File: config.mk
export PLATFORM = asap7
export DESIGN_NAME = seq_mult_ctrl
export DESIGN_NICKNAME = d
export VERILOG_FILES = /design/src/rtl/seq_mult_ctrl.sv
export SDC_FILE = /design/constraint.sdc
export NUM_CORES = 1
export LEC_CHECK = 0
export ABC_AREA = 1
export BUFFER_PORTS_ARGS = -buffer_cell BUFx2_ASAP7_75t_R
export CAP_MARGIN = 20
export CORE_AREA = 1 1 5.1 5.3
export CORNER = TC
export DETAILED_ROUTE_END_ITERATION = 8
export DIE_AREA = 0 0 6.1 6.3
export GPL_ROUTABILITY_DRIVEN = 0
export PLACE_DENSITY = 0.5
export SETUP_SLACK_MARGIN = 20.0
export SLEW_MARGIN = 15
export SYNTH_ARGS = -nofsm -noshare
export SYNTH_HDL_FRONTEND = slang
export SYNTH_SLANG_ARGS = --single-unit
File: constraint.sdc
# times in ps, capacitances in fF
create_clock -name clk -period 405 [get_ports clk]
set_clock_uncertainty 15 [all_clocks]
set_input_delay 81 -clock clk [delete_from_list [all_inputs] [get_ports clk]]
set_output_delay 81 -clock clk [all_outputs]
set_load 2 [all_outputs]
File: src/rtl/seq_mult_ctrl.sv
// -----------------------------------------------------------------------------
// seq_mult_ctrl
//   FSM sequencer for a shift-add sequential multiplier datapath. It loads the
//   multiplier shift register, then runs WIDTH add/shift iterations. Each
//   iteration samples the multiplier LSB (m_bit). It then pulses done for one
//   cycle and returns to IDLE.
//
//   Optional feature: define SEQ_MULT_ABORT_EN to add the abort input. When
//   abort is high in any non-IDLE state, the sequencer returns to IDLE and
//   produces no done pulse.
//
// Ports
//   clk      in   rising-edge clock
//   clr      in   synchronous reset, active-high; outranks every other input
//   start    in   request a multiply; sampled only in IDLE
//   m_bit    in   current multiplier LSB; sampled only in ADD
//   abort    in   (SEQ_MULT_ABORT_EN only) cancel the running operation
//   ld_mplr  out  load multiplier shift register
//   sh_mplr  out  shift multiplier register right by one
//   clr_acc  out  clear accumulator/product register
//   add_acc  out  add multiplicand into accumulator upper half
//   sh_acc   out  shift accumulator right by one
//   busy     out  high in every state except IDLE
//   done     out  one-cycle pulse; product valid in the accumulator
// -----------------------------------------------------------------------------
module seq_mult_ctrl #(
   parameter  int WIDTH = 4,
   localparam int CNT_W = $clog2(WIDTH)
) (
   input  logic clk,
   input  logic clr,
   input  logic start,
   input  logic m_bit,
`ifdef SEQ_MULT_ABORT_EN
   input  logic abort,
`endif
   output logic ld_mplr,
   output logic sh_mplr,
   output logic clr_acc,
   output logic add_acc,
   output logic sh_acc,
   output logic busy,
   output logic done
);

   typedef enum logic [2:0] {
      S_IDLE,
      S_LOAD,
      S_ADD,
      S_SHIFT,
      S_DONE
   } state_t;

   localparam logic [CNT_W-1:0] LAST_ITER = CNT_W'(WIDTH - 1);

   state_t           state, state_nxt;
   logic [CNT_W-1:0] count, count_nxt;

   // NOTE: state is updated with non-blocking assignments only. This way every
   // always_ff block reads the pre-edge values, whatever the evaluation order.
   always_ff @(posedge clk) begin
      if (clr) begin
         state <= S_IDLE;
         count <= '0;
      end else begin
         state <= state_nxt;
         count <= count_nxt;
      end
   end

   // NOTE: every signal driven here receives a default before the case
   // statement. Otherwise a path that leaves it unassigned would infer a latch.
   always_comb begin
      state_nxt = state;
      count_nxt = count;
      ld_mplr   = 1'b0;
      sh_mplr   = 1'b0;
      clr_acc   = 1'b0;
      add_acc   = 1'b0;
      sh_acc    = 1'b0;
      busy      = 1'b1;
      done      = 1'b0;

      case (state)
         S_IDLE: begin
            busy = 1'b0;
            if (start) state_nxt = S_LOAD;
         end
         S_LOAD: begin
            ld_mplr   = 1'b1;
            clr_acc   = 1'b1;
            count_nxt = '0;
            state_nxt = S_ADD;
         end
         S_ADD: begin
            // The only Mealy output: the add depends on the live multiplier LSB.
            add_acc   = m_bit;
            state_nxt = S_SHIFT;
         end
         S_SHIFT: begin
            sh_mplr = 1'b1;
            sh_acc  = 1'b1;
            // Leaving at the last iteration keeps count from ever wrapping.
            if (count == LAST_ITER) begin
               state_nxt = S_DONE;
            end else begin
               count_nxt = count + 1'b1;
               state_nxt = S_ADD;
            end
         end
         S_DONE: begin
            done      = 1'b1;
            state_nxt = S_IDLE;
         end
         default: begin
            busy      = 1'b0;
            state_nxt = S_IDLE;
            count_nxt = '0;
         end
      endcase

`ifdef SEQ_MULT_ABORT_EN
      // Abort only cancels a running operation. In IDLE it is ignored, so
      // start still wins there.
      if (abort && (state != S_IDLE)) begin
         state_nxt = S_IDLE;
         count_nxt = '0;
      end
`endif
   end

endmodule

# Yosys cells after proc, flatten, opt, wreduce, memory -nomap -nowiden
# Index checks and enable logic that the tools add are counted.
# classes
addsub	1
n_eq_ne	7
muxes	10
bitwise_logic	1
reduce_logical	4
# ops
op	count
3-bit one-hot mux with 4 select lines	1
3-bit by 2-bit equality test with 1-bit output (second input constant)	2
3-bit two-way mux	2
1-bit two-way mux	5
2-bit inequality test (second input constant)	2
2-bit one-hot mux with 2 select lines	1
4-bit OR reduction	1
3-bit by 1-bit equality test with 1-bit output (second input constant)	1
3-bit equality test (second input constant)	1
3-bit zero test	1
3-bit OR reduction	1
2-bit by 1-bit adder with 2-bit output (second input constant)	1
2-bit equality test (second input constant)	1
2-bit two-way mux	1
2-bit AND reduction	1
1-bit NOT	1
# word_totals
regBits	5
inputBits	4
out_inout_bits	7
wordCells	25

# Depth between registers and ports, before layout
# Gate-level depths: netlist (run 1).
# depth
word_depth	4
ltp_mapped	5

# Worst setup path before layout (run 1)
# No wires, ideal clock.
# synth_path
path_type	reg-to-output
start	register state[0]
end	output port sh_mplr
t_arrival_ps	160.2
required_time_ps	309.0
setup_slack_ps	148.8
stages_incl_launch_ff	5
cell_sequence	DFFHQNx1 > NOR2x2 > NAND2x1 > INVx1 > BUFx2
# synth_via
elab_chain_len	2
# synth_rtl
item	line	source
from (decl)	56	state_t state, state_nxt;
from (signal assigned)	66	state <= state_nxt;
3-bit by 2-bit equality test with 1-bit output	-	
1-bit two-way mux	-	
to (decl)	38	output logic sh_mplr,
# Every way passes these cells.

# Final worst setup path (run 1)
# layout_path
start	register state[0]
end	output port sh_mplr
# layout_via
elab_chain_len	2
# layout_rtl
item	line	source
3-bit by 2-bit equality test with 1-bit output	84	case (state)
1-bit two-way mux	84	
# Every way passes these cells.

==> impl_metrics.tcl, run 1 <==
set metrics [dict create \
    ff_latch_area_um2 1.458 \
    drc 0 \
    drv_cap 0 \
    rsz0062_at_grt "false" \
    cts_buffers 3 \
    fin_util 0.3662 \
    viasPerCell 3.731 \
    cts_sinks 5 \
    hold_viol 0 \
    cts_tree "built" \
    htree_num_levels 1 \
    crit_buf_inv 2 \
    yosysSeqAreaShare 0.3311 \
    worstSetupPathType "flop to output port" \
    slowest_stage "DFFHQNx1" \
    die-height_um 6.300 \
    drive_gt1_frac 0.3750 \
    synth_comb_area_leader "simple AND/OR/NAND/NOR gates" \
    grt_pass1_vias 312 \
    multiInputGateArea_um2 2.347 \
    ant_nets 0 \
    die_x_um 6.100 \
    tightest_slew_ps 70.44 \
    cp_top_family "flip-flops" \
    total_leakage_power_nw 4.540 \
    syn_nets 41 \
    fillCellCount 98 \
    cts_setup_buffers 0 \
    fmax_mhz 3354 \
    hold_buffers 0 \
    setup-tns-final_ps 0 \
    ys_async_sr_fraction 0 \
    cts.clk_slew.worst_paths_ps 12 \
    cts_resized 0 \
    rows 15 \
    drt-total-wl_um 66 \
    syn_inst 37 \
    core_area_um2 16.40 \
    yosys.area_share.simple 0.3642 \
    ir_drop_mv 1.386 \
    cp_max_fo 6 \
    synthXorXnorAreaFrac 0.03642 \
    syn-cell-area_um2 4.403 \
    grt_first_pass_wirelength_um 118 \
    via_count 291 \
    path_cells "NOR2x2 -> NAND2x1 -> INVx1 -> BUFx2" \
    syn2layout_area_growth_pct 36.43 \
    synth_cell_type_count 15 \
    synthTopCellsByCount "INVx1, NAND2x1, DFFHQNx1" \
    insertedDiodeCount 0 \
    drt-pass1-iter-count 2 \
    fin_cells 78 \
    groute.usage.overall 0.02577 \
    critPathRequiredTime_ps 309 \
    yosys.area.top_type_share 0.3311 \
    holdCritPathClass "flop to flop" \
    numPortBuffers 10 \
    powerDensity_nw_per_um2 6691 \
    dp_hpwl_um 59.20 \
    worst_ep_arrival_time_ps 202 \
    yosys_warnings 1 \
    root_buffer "BUFx2" \
    finalNetCount 53 \
    max-slew-margin-rel 0.7799 \
    endpoint_kind "output port" \
    slew_viol_final 0 \
    synth_ff_type "DFFHQNx1" \
    avgSynthCellArea_um2 0.1190 \
    start_util 0.2684 \
    synth_fa_ha_area_frac 0 \
    critical-path-max-stage-delay_ps 77 \
    grt_max_degree 8 \
    drtIter0Drc 7 \
    yosysTopAreaCell "DFFHQNx1" \
    overflow 0 \
    synth.area.top_cells "DFFHQNx1, NAND2x1, AOI21x1" \
    synth_seq_cells 5 \
    place_inst 74 \
    cts_max_path_buffers 2 \
    worstSkewPairLatency_ps 36 \
    worst_setup_path_start_kind "flop" \
    fp.dieArea_um2 38.43 \
    synth_compound_area_frac 0.1325 \
    setup_viol 0 \
    wire_per_inst_um 0.8462 \
    post-route-period-util 0.7362 \
    ios 11 \
    status "completed" \
    fin_crit_ps 298.2 \
]
[flip-flops by register name (all words and copies together), names as in the netlist]
signal / flops
state: 3
count: 2
[metal layers]
metal,share of wire,vias to the layer above,wire [um],GRT usage
M2,0.33,136,22,0.04401
M4,0.14,8,9,0.03211
M1,-,133,-,-
M7,0,-,0,0
M5,0.045,0,3,0.01088
M6,0,0,0,0
M3,0.45,14,30,0.04312
[metrics by stage]
step / setup slack, ps / power (mW) / hold WS [ps] / cell area [um2]
final: 106.8 / 0.04019 / 53.77 / 6.007
after CTS: 104.2 / 0.04067 / 54.30 / 6.007
after global placement: 147.7 / 0.02492 / 53.72 / 5.715
after global routing: 97.53 / 0.04160 / 55.93 / 6.007
after floorplan: 148.8 / 0.02293 / 52.07 / 4.403
after detailed placement: 144.9 / 0.02492 / 54.46 / 5.715
[cell type report]
| class | instances | area share |
|---|---|---|
| inverter | 7 | 0.05097 |
| tap | 30 | 0.1456 |
| sequential | 5 | 0.2427 |
| timing repair buffer | 10 | 0.1214 |
| clock buffer | 4 | 0.04854 |
| multi-input combinational | 22 | 0.3908 |
[worst register-to-register path, stage by stage (launching register included)]
cell,delay (ps)
DFFHQNx1,77
NOR2x2,29
NAND2x1,22
AOI21x1,18
NAND2x1,18
AOI21x1,11
[path summary, 6_finish.rpt]
kind              depth (start not counted)  slack [ps]                   from               endpoint
setup / recovery                          4         107  state[0]$_SDFFE_PP0P_                sh_mplr
hold / removal                            2          54  count[1]$_SDFFE_PP0P_  count[1]$_SDFFE_PP0P_
setup reg to reg                          5         210  state[0]$_SDFFE_PP0P_  count[0]$_SDFFE_PP0P_
hold reg to reg                           2          54  count[1]$_SDFFE_PP0P_  count[1]$_SDFFE_PP0P_
[power breakdown]
group	internal (mW)	total, mW	switching [mW]
clock network	0.00987	0.0158	0.00591
registers	0.0158	0.0172	0.00133
logic	0.00345	0.00725	0.00379
[cells in the final DEF, fill, tap and decap left out, types with 2 or more instances in the layout]
cell type  count
DFFHQNx1       5
AND3x1         2
NAND2x1        7
INVx1          7
AOI21x1        3
BUFx2         14
NOR2x1         3
[cell families after synthesis]
family | Yosys count
flops | 5
buf+inv | 10
compound gates | 5
xor+xnor | 1
simple gates | 16
(Power assumes the default switching activity.)
==> run 2, diff against run 1 <==
--- a/config.mk
+++ b/config.mk
@@ -13,7 +13,7 @@
 export DETAILED_ROUTE_END_ITERATION = 8
 export DIE_AREA = 0 0 6.1 6.3
 export GPL_ROUTABILITY_DRIVEN = 0
-export PLACE_DENSITY = 0.5
+export PLACE_DENSITY = 0.51
 export SETUP_SLACK_MARGIN = 20.0
 export SLEW_MARGIN = 15
 export SYNTH_ARGS = -nofsm -noshare
==> constraint.sdc (replaced) <==
# times in ps, capacitances in fF
create_clock -name clk -period 240 [get_ports clk]
set_clock_uncertainty 15 [all_clocks]
set_input_delay 48 -clock clk [delete_from_list [all_inputs] [get_ports clk]]
set_output_delay 48 -clock clk [all_outputs]
set_load 2 [all_outputs]
==> run 2 against run 1 <==
Effect of this change:
- the run now ends with negative setup slack unresolved
- largest power group unchanged
- via count is 5.5% higher
- global-route usage barely moved
- flip-flop and latch count unchanged
- clock power rose by 66%
- sequential power up 71%
- first-iteration DRC count fell by 29%
- utilization increased by 3.6 points
- critical endpoint is now busy
- register-to-register slack lost 170 ps
- worst setup slack lost 120 ps
==> impl_metrics.tcl, run 2 (synthesized netlist as in run 1, its figures left out) <==
set metrics [dict create \
    status "finished, violations left" \
    violations "negative setup slack" \
    reg2reg_depth 5 \
    worst_setup_path_start_kind "flop" \
    overflow 0 \
    hold_depth 3 \
    place_inst 75 \
    die_x_um 6.100 \
    powerDensity_nw_per_um2 10730 \
    ios 11 \
    syn2layout_area_growth_pct 49.67 \
    final_common_cell "BUFx3" \
    finalNetCount 57 \
    numPortBuffers 10 \
    drt-pass1-iter-count 2 \
    worst_ep_arrival_time_ps 186 \
    fp.dieArea_um2 38.43 \
    slew_viol_final 0 \
    drtIter0Drc 5 \
    largest_registers "state x3, count x2" \
    setup_viol 6 \
    wire_per_inst_um 0.8780 \
    start_util 0.2684 \
    path_cells "NAND2x2 -> XOR2x2 -> BUFx6f" \
    cts.clk_slew.worst_paths_ps 12 \
    cp_top_family "flip-flops" \
    dp_hpwl_um 58.50 \
    grt_max_degree 7 \
    fin_crit_ps 249.0 \
    largest_register_ffs 3 \
    cts_buffers 3 \
    drc 0 \
    fmax_mhz 4016 \
    cts_max_path_buffers 2 \
    cp_max_fo 5 \
    ant_nets 0 \
    htree_num_levels 1 \
    power.total_uw 70.72 \
    hold_viol 0 \
    worstSkewPairLatency_ps 35 \
    ir_drop_mv 2.100 \
    layout_common_cells "BUFx3, BUFx2, INVx1" \
    setup-tns-final_ps -18.43 \
    endpoint_kind "output port" \
    hold_buffers 0 \
    max-slew-margin-rel 0.8558 \
    setup_slack_ps -9.015 \
    via_count 307 \
    cts_sinks 5 \
    hold_start "clr" \
    groute.usage.overall 0.02617 \
    core_area_um2 16.40 \
    post-route-period-util 1.038 \
    hold_end "count[1]$_SDFFE_PP0P_" \
    r2r_setup_slack_ps 37 \
    drt-total-wl_um 72 \
    reg2reg_to "count[1]$_SDFFE_PP0P_" \
    drive_gt1_frac 0.4808 \
    die-height_um 6.300 \
    fin_util 0.4018 \
    total_leakage_power_nw 5.846 \
    regMostFlops "state" \
    viasPerCell 3.744 \
    critPathRequiredTime_ps 177 \
    r2r-start "state[0]$_SDFFE_PP0P_" \
    cts_tree "built" \
    grt_pass1_vias 321 \
    rows 15 \
    rsz0062_at_grt "true" \
    slowest_stage "DFFHQNx2" \
    crit_buf_inv 1 \
    fillCellCount 100 \
    worstSetupPathType "flop to output port" \
    drv_cap 0 \
    critical-path-max-stage-delay_ps 76 \
    tightest_slew_ps 46.13 \
    grt_first_pass_wirelength_um 121 \
    fin_cells 82 \
    holdCritPathClass "primary input to flop" \
    root_buffer "BUFx2" \
    place_ws_ps 19.95 \
    insertedDiodeCount 0 \
]
[run 2: cell types whose count changed in the layout (fill, tap and decap cells not counted), sizes merged]
cell	before	now
BUF	14	18
[run 2: metrics by stage]
step | instance area (um2) | hold WS, ps
3_3_place_gp | 5.817 | 53.20
2_1_floorplan | 4.418 | 46.34
5_1_grt | 6.590 | 29.77
3_5_place_dp | 5.817 | 53.89
6_report | 6.590 | 31.42
4_1_cts | 6.532 | 30.65
[run 2: worst min-delay path, cell delays in order]
cell	delay [ps]
BUFx2	16
AOI21x1	11
AND2x4	19
[run 2: final cells by class]
type	instances	area (um2)	area share
Timing Repair Buffer	14	1.225	0.1858
Sequential cell	5	1.487	0.2257
Inverter	7	0.3062	0.04646
Multi-Input combinational cell	22	2.406	0.3650
Clock buffer	4	0.2916	0.04425
Tap cell	30	0.8748	0.1327
[run 2: how the worst max path moves through the flow]
stage                     startpoint  endpoint  slack [ps]  cells past startpoint
3_5_place_dp   state[0]$_SDFFE_PP0P_      busy          20                      3
3_3_place_gp   state[0]$_SDFFE_PP0P_      busy          21                      3
2_1_floorplan  state[1]$_SDFFE_PP0P_   sh_mplr          23                      4
4_1_cts        state[1]$_SDFFE_PP0P_      busy         -10                      3
6_report       state[1]$_SDFFE_PP0P_      busy          -9                      3
5_1_grt        state[1]$_SDFFE_PP0P_      busy         -14                      3
[run 2: power breakdown]
group | internal [mW] | switching (mW)
sequential | 0.0270 | 0.00245
combinational | 0.00816 | 0.00699
clock | 0.0166 | 0.00951
total | 0.0518 | 0.0190
[run 2: layer usage]
layer | vias up | GRT usage | share of wire | routed length [um]
M1 | 141 | - | - | -
M2 | 150 | 0.05436 | 0.43 | 31
M3 | 11 | 0.03743 | 0.40 | 29
M4 | 5 | 0.01720 | 0.11 | 8
M5 | 0 | 0.02394 | 0.042 | 3
M6 | 0 | 0 | 0 | 0
M7 | - | 0 | 0 | 0
[run 2: repair_timing]
item / 4_1_cts / 5_1_grt
hold endpoints to repair: 0 / 0
pin swaps: 4 / 2
setup endpoints to repair: 7 / 7
resized for setup: 8 / 1
setup buffers: 3 / 0
cloned: 0 / 0
==> run 3, diff against run 2 <==
==> constraint.sdc (replaced) <==
# times in ps, capacitances in fF
create_clock -name clk -period 240 [get_ports clk]
set_clock_uncertainty 15 [all_clocks]
set_input_delay 12 -clock clk [delete_from_list [all_inputs] [get_ports clk]]
set_output_delay 12 -clock clk [all_outputs]
set_load 2 [all_outputs]
==> run 3 against run 2 <==
Effect of this change:
- global-route usage shrank 0.31 points
- clock power is essentially flat
- non-clock buffer count up 2
- register-to-register slack got worse by 8 ps
- routed wire length down 5.6%
- the run now ends clean
- critical path type unchanged
- highest routed layer unchanged
==> impl_metrics.tcl, run 3 (synthesized netlist as in run 1, its figures left out) <==
set metrics [dict create \
    overflow 0 \
    dp_hpwl_um 55.40 \
    drt-total-wl_um 68 \
    start_util 0.2684 \
    worst_ep_arrival_time_ps 187 \
    worstSetupPathType "flop to output port" \
    hold_start "clr" \
    worstSkewPairLatency_ps 35 \
    drt-pass1-iter-count 1 \
    regMostFlops "state" \
    setup-tns-final_ps 0 \
    holdWs_ps 10.53 \
    m2_length_um 24 \
    finalNetCount 59 \
    cts.clk_slew.worst_paths_ps 12 \
    cts_max_path_buffers 2 \
    syn2layout_area_growth_pct 50.01 \
    total_leakage_power_nw 5.537 \
    status "completed" \
    insertedDiodeCount 0 \
    cts_buffers 3 \
    place_inst 74 \
    drv_cap 0 \
    hold_depth 4 \
    setup_viol 0 \
    htree_num_levels 1 \
    wl_m3_um 28 \
    wire_per_inst_um 0.8095 \
    r2r-start "state[1]$_SDFFE_PP0P_" \
    hold_end "count[1]$_SDFFE_PP0P_" \
    numPortBuffers 10 \
    powerDensity_nw_per_um2 10670 \
    hold_viol 0 \
    groute.usage.overall 0.02309 \
    fillCellCount 88 \
    max-slew-margin-rel 0.8553 \
    core_area_um2 16.40 \
    fin_cells 84 \
    die_x_um 6.100 \
    grt_first_pass_wirelength_um 99 \
    tightest_slew_ps 46.32 \
    fp.dieArea_um2 38.43 \
    fmax_mhz 4668 \
    endpoint_kind "output port" \
    largest_register_ffs 3 \
    r2r_setup_slack_ps 29 \
    ios 11 \
    worst_setup_path_start_kind "flop" \
    holdCritPathClass "primary input to flop" \
    power.total_uw 70.50 \
    drtIter0Drc 0 \
    critPathRequiredTime_ps 213 \
    post-route-period-util 0.8926 \
    cts_sinks 5 \
    fin_crit_ps 214.2 \
    cp_max_fo 5 \
    viasPerCell 4.048 \
    largest_registers "state x3, count x2" \
    drive_gt1_frac 0.5185 \
    layout_common_cells "BUFx2, INVx1, NAND2x1" \
    reg2reg_depth 5 \
    ir_drop_mv 1.839 \
    reg2reg_to "count[1]$_SDFFE_PP0P_" \
    ant_nets 0 \
    slew_viol_final 0 \
    root_buffer "BUFx2" \
    grt_pass1_vias 304 \
    die-height_um 6.300 \
    dr_wl_m4_um 10 \
    drc 0 \
    grt_max_degree 8 \
    cts_tree "built" \
    final_common_cell "BUFx2" \
    rows 15 \
    rsz0062_at_grt "false" \
    via_count 340 \
]
[run 3: changes by cell type in the layout (fill, tap and decap cells not counted)]
cell,before,now
BUFx6f,1,0
DFFHQNx2,2,3
DFFHQNx1,3,2
BUFx2,8,16
BUFx3,9,4
[run 3: through the flow]
step                        util  setup slack, ps  area [um2]
after detailed placement  0.3484            44.72       5.715
after global placement    0.3484            45.19       5.715
final                     0.4027            25.78       6.605
after floorplan                -            52.84       4.403
after global routing      0.4027            20.33       6.605
after CTS                 0.3867            23.12       6.342
[run 3: layer usage]
layer	track usage	up-vias	part of all wire
M3	0.03417	14	0.41
M1	-	145	-
M2	0.03586	173	0.35
M5	0.02720	0	0.074
M4	0.02064	8	0.15
M6	0	0	0
M7	0	-	0
[run 3: cell type report]
class | count | area (um2) | share of cell area
multi-input combinational | 22 | 2.406 | 0.3642
clock buffer | 4 | 0.2916 | 0.04415
inverter | 7 | 0.3062 | 0.04636
timing repair buffer | 16 | 1.225 | 0.1854
sequential | 5 | 1.502 | 0.2274
tap | 30 | 0.8748 | 0.1325
[run 3: worst max-delay path, cell delays in order, from the launching register on]
cell,delay (ps)
DFFHQNx2,75
NAND2x2,25
XOR2x2,30
BUFx2,21
[run 3: how the worst max path moves through the flow]
stage                                      from                    end  slack [ps]
after floorplan           state[0]$_SDFFE_PP0P_                sh_mplr          53
after global placement    state[2]$_SDFFE_PP0P_  count[1]$_SDFFE_PP0P_          45
after detailed placement  state[0]$_SDFFE_PP0P_  count[0]$_SDFFE_PP0P_          45
after CTS                 state[0]$_SDFFE_PP0P_                 sh_acc          23
after global routing      state[0]$_SDFFE_PP0P_                 sh_acc          20
final                     state[1]$_SDFFE_PP0P_                   busy          26
[run 3: what timing repair did]
action | CTS | global route
gates resized for setup | 4 | 0
hold endpoints to repair | 4 | 0
hold buffers | 2 | 0
pin swaps | 0 | 3
setup buffers | 1 | 3
endpoints found under the setup margin | 3 | 3
[run 3: power breakdown]
group	switching (mW)	total [mW]	internal (mW)
combinational	0.00710	0.0149	0.00778
clock	0.00964	0.0263	0.0166
sequential	0.00236	0.0293	0.0270
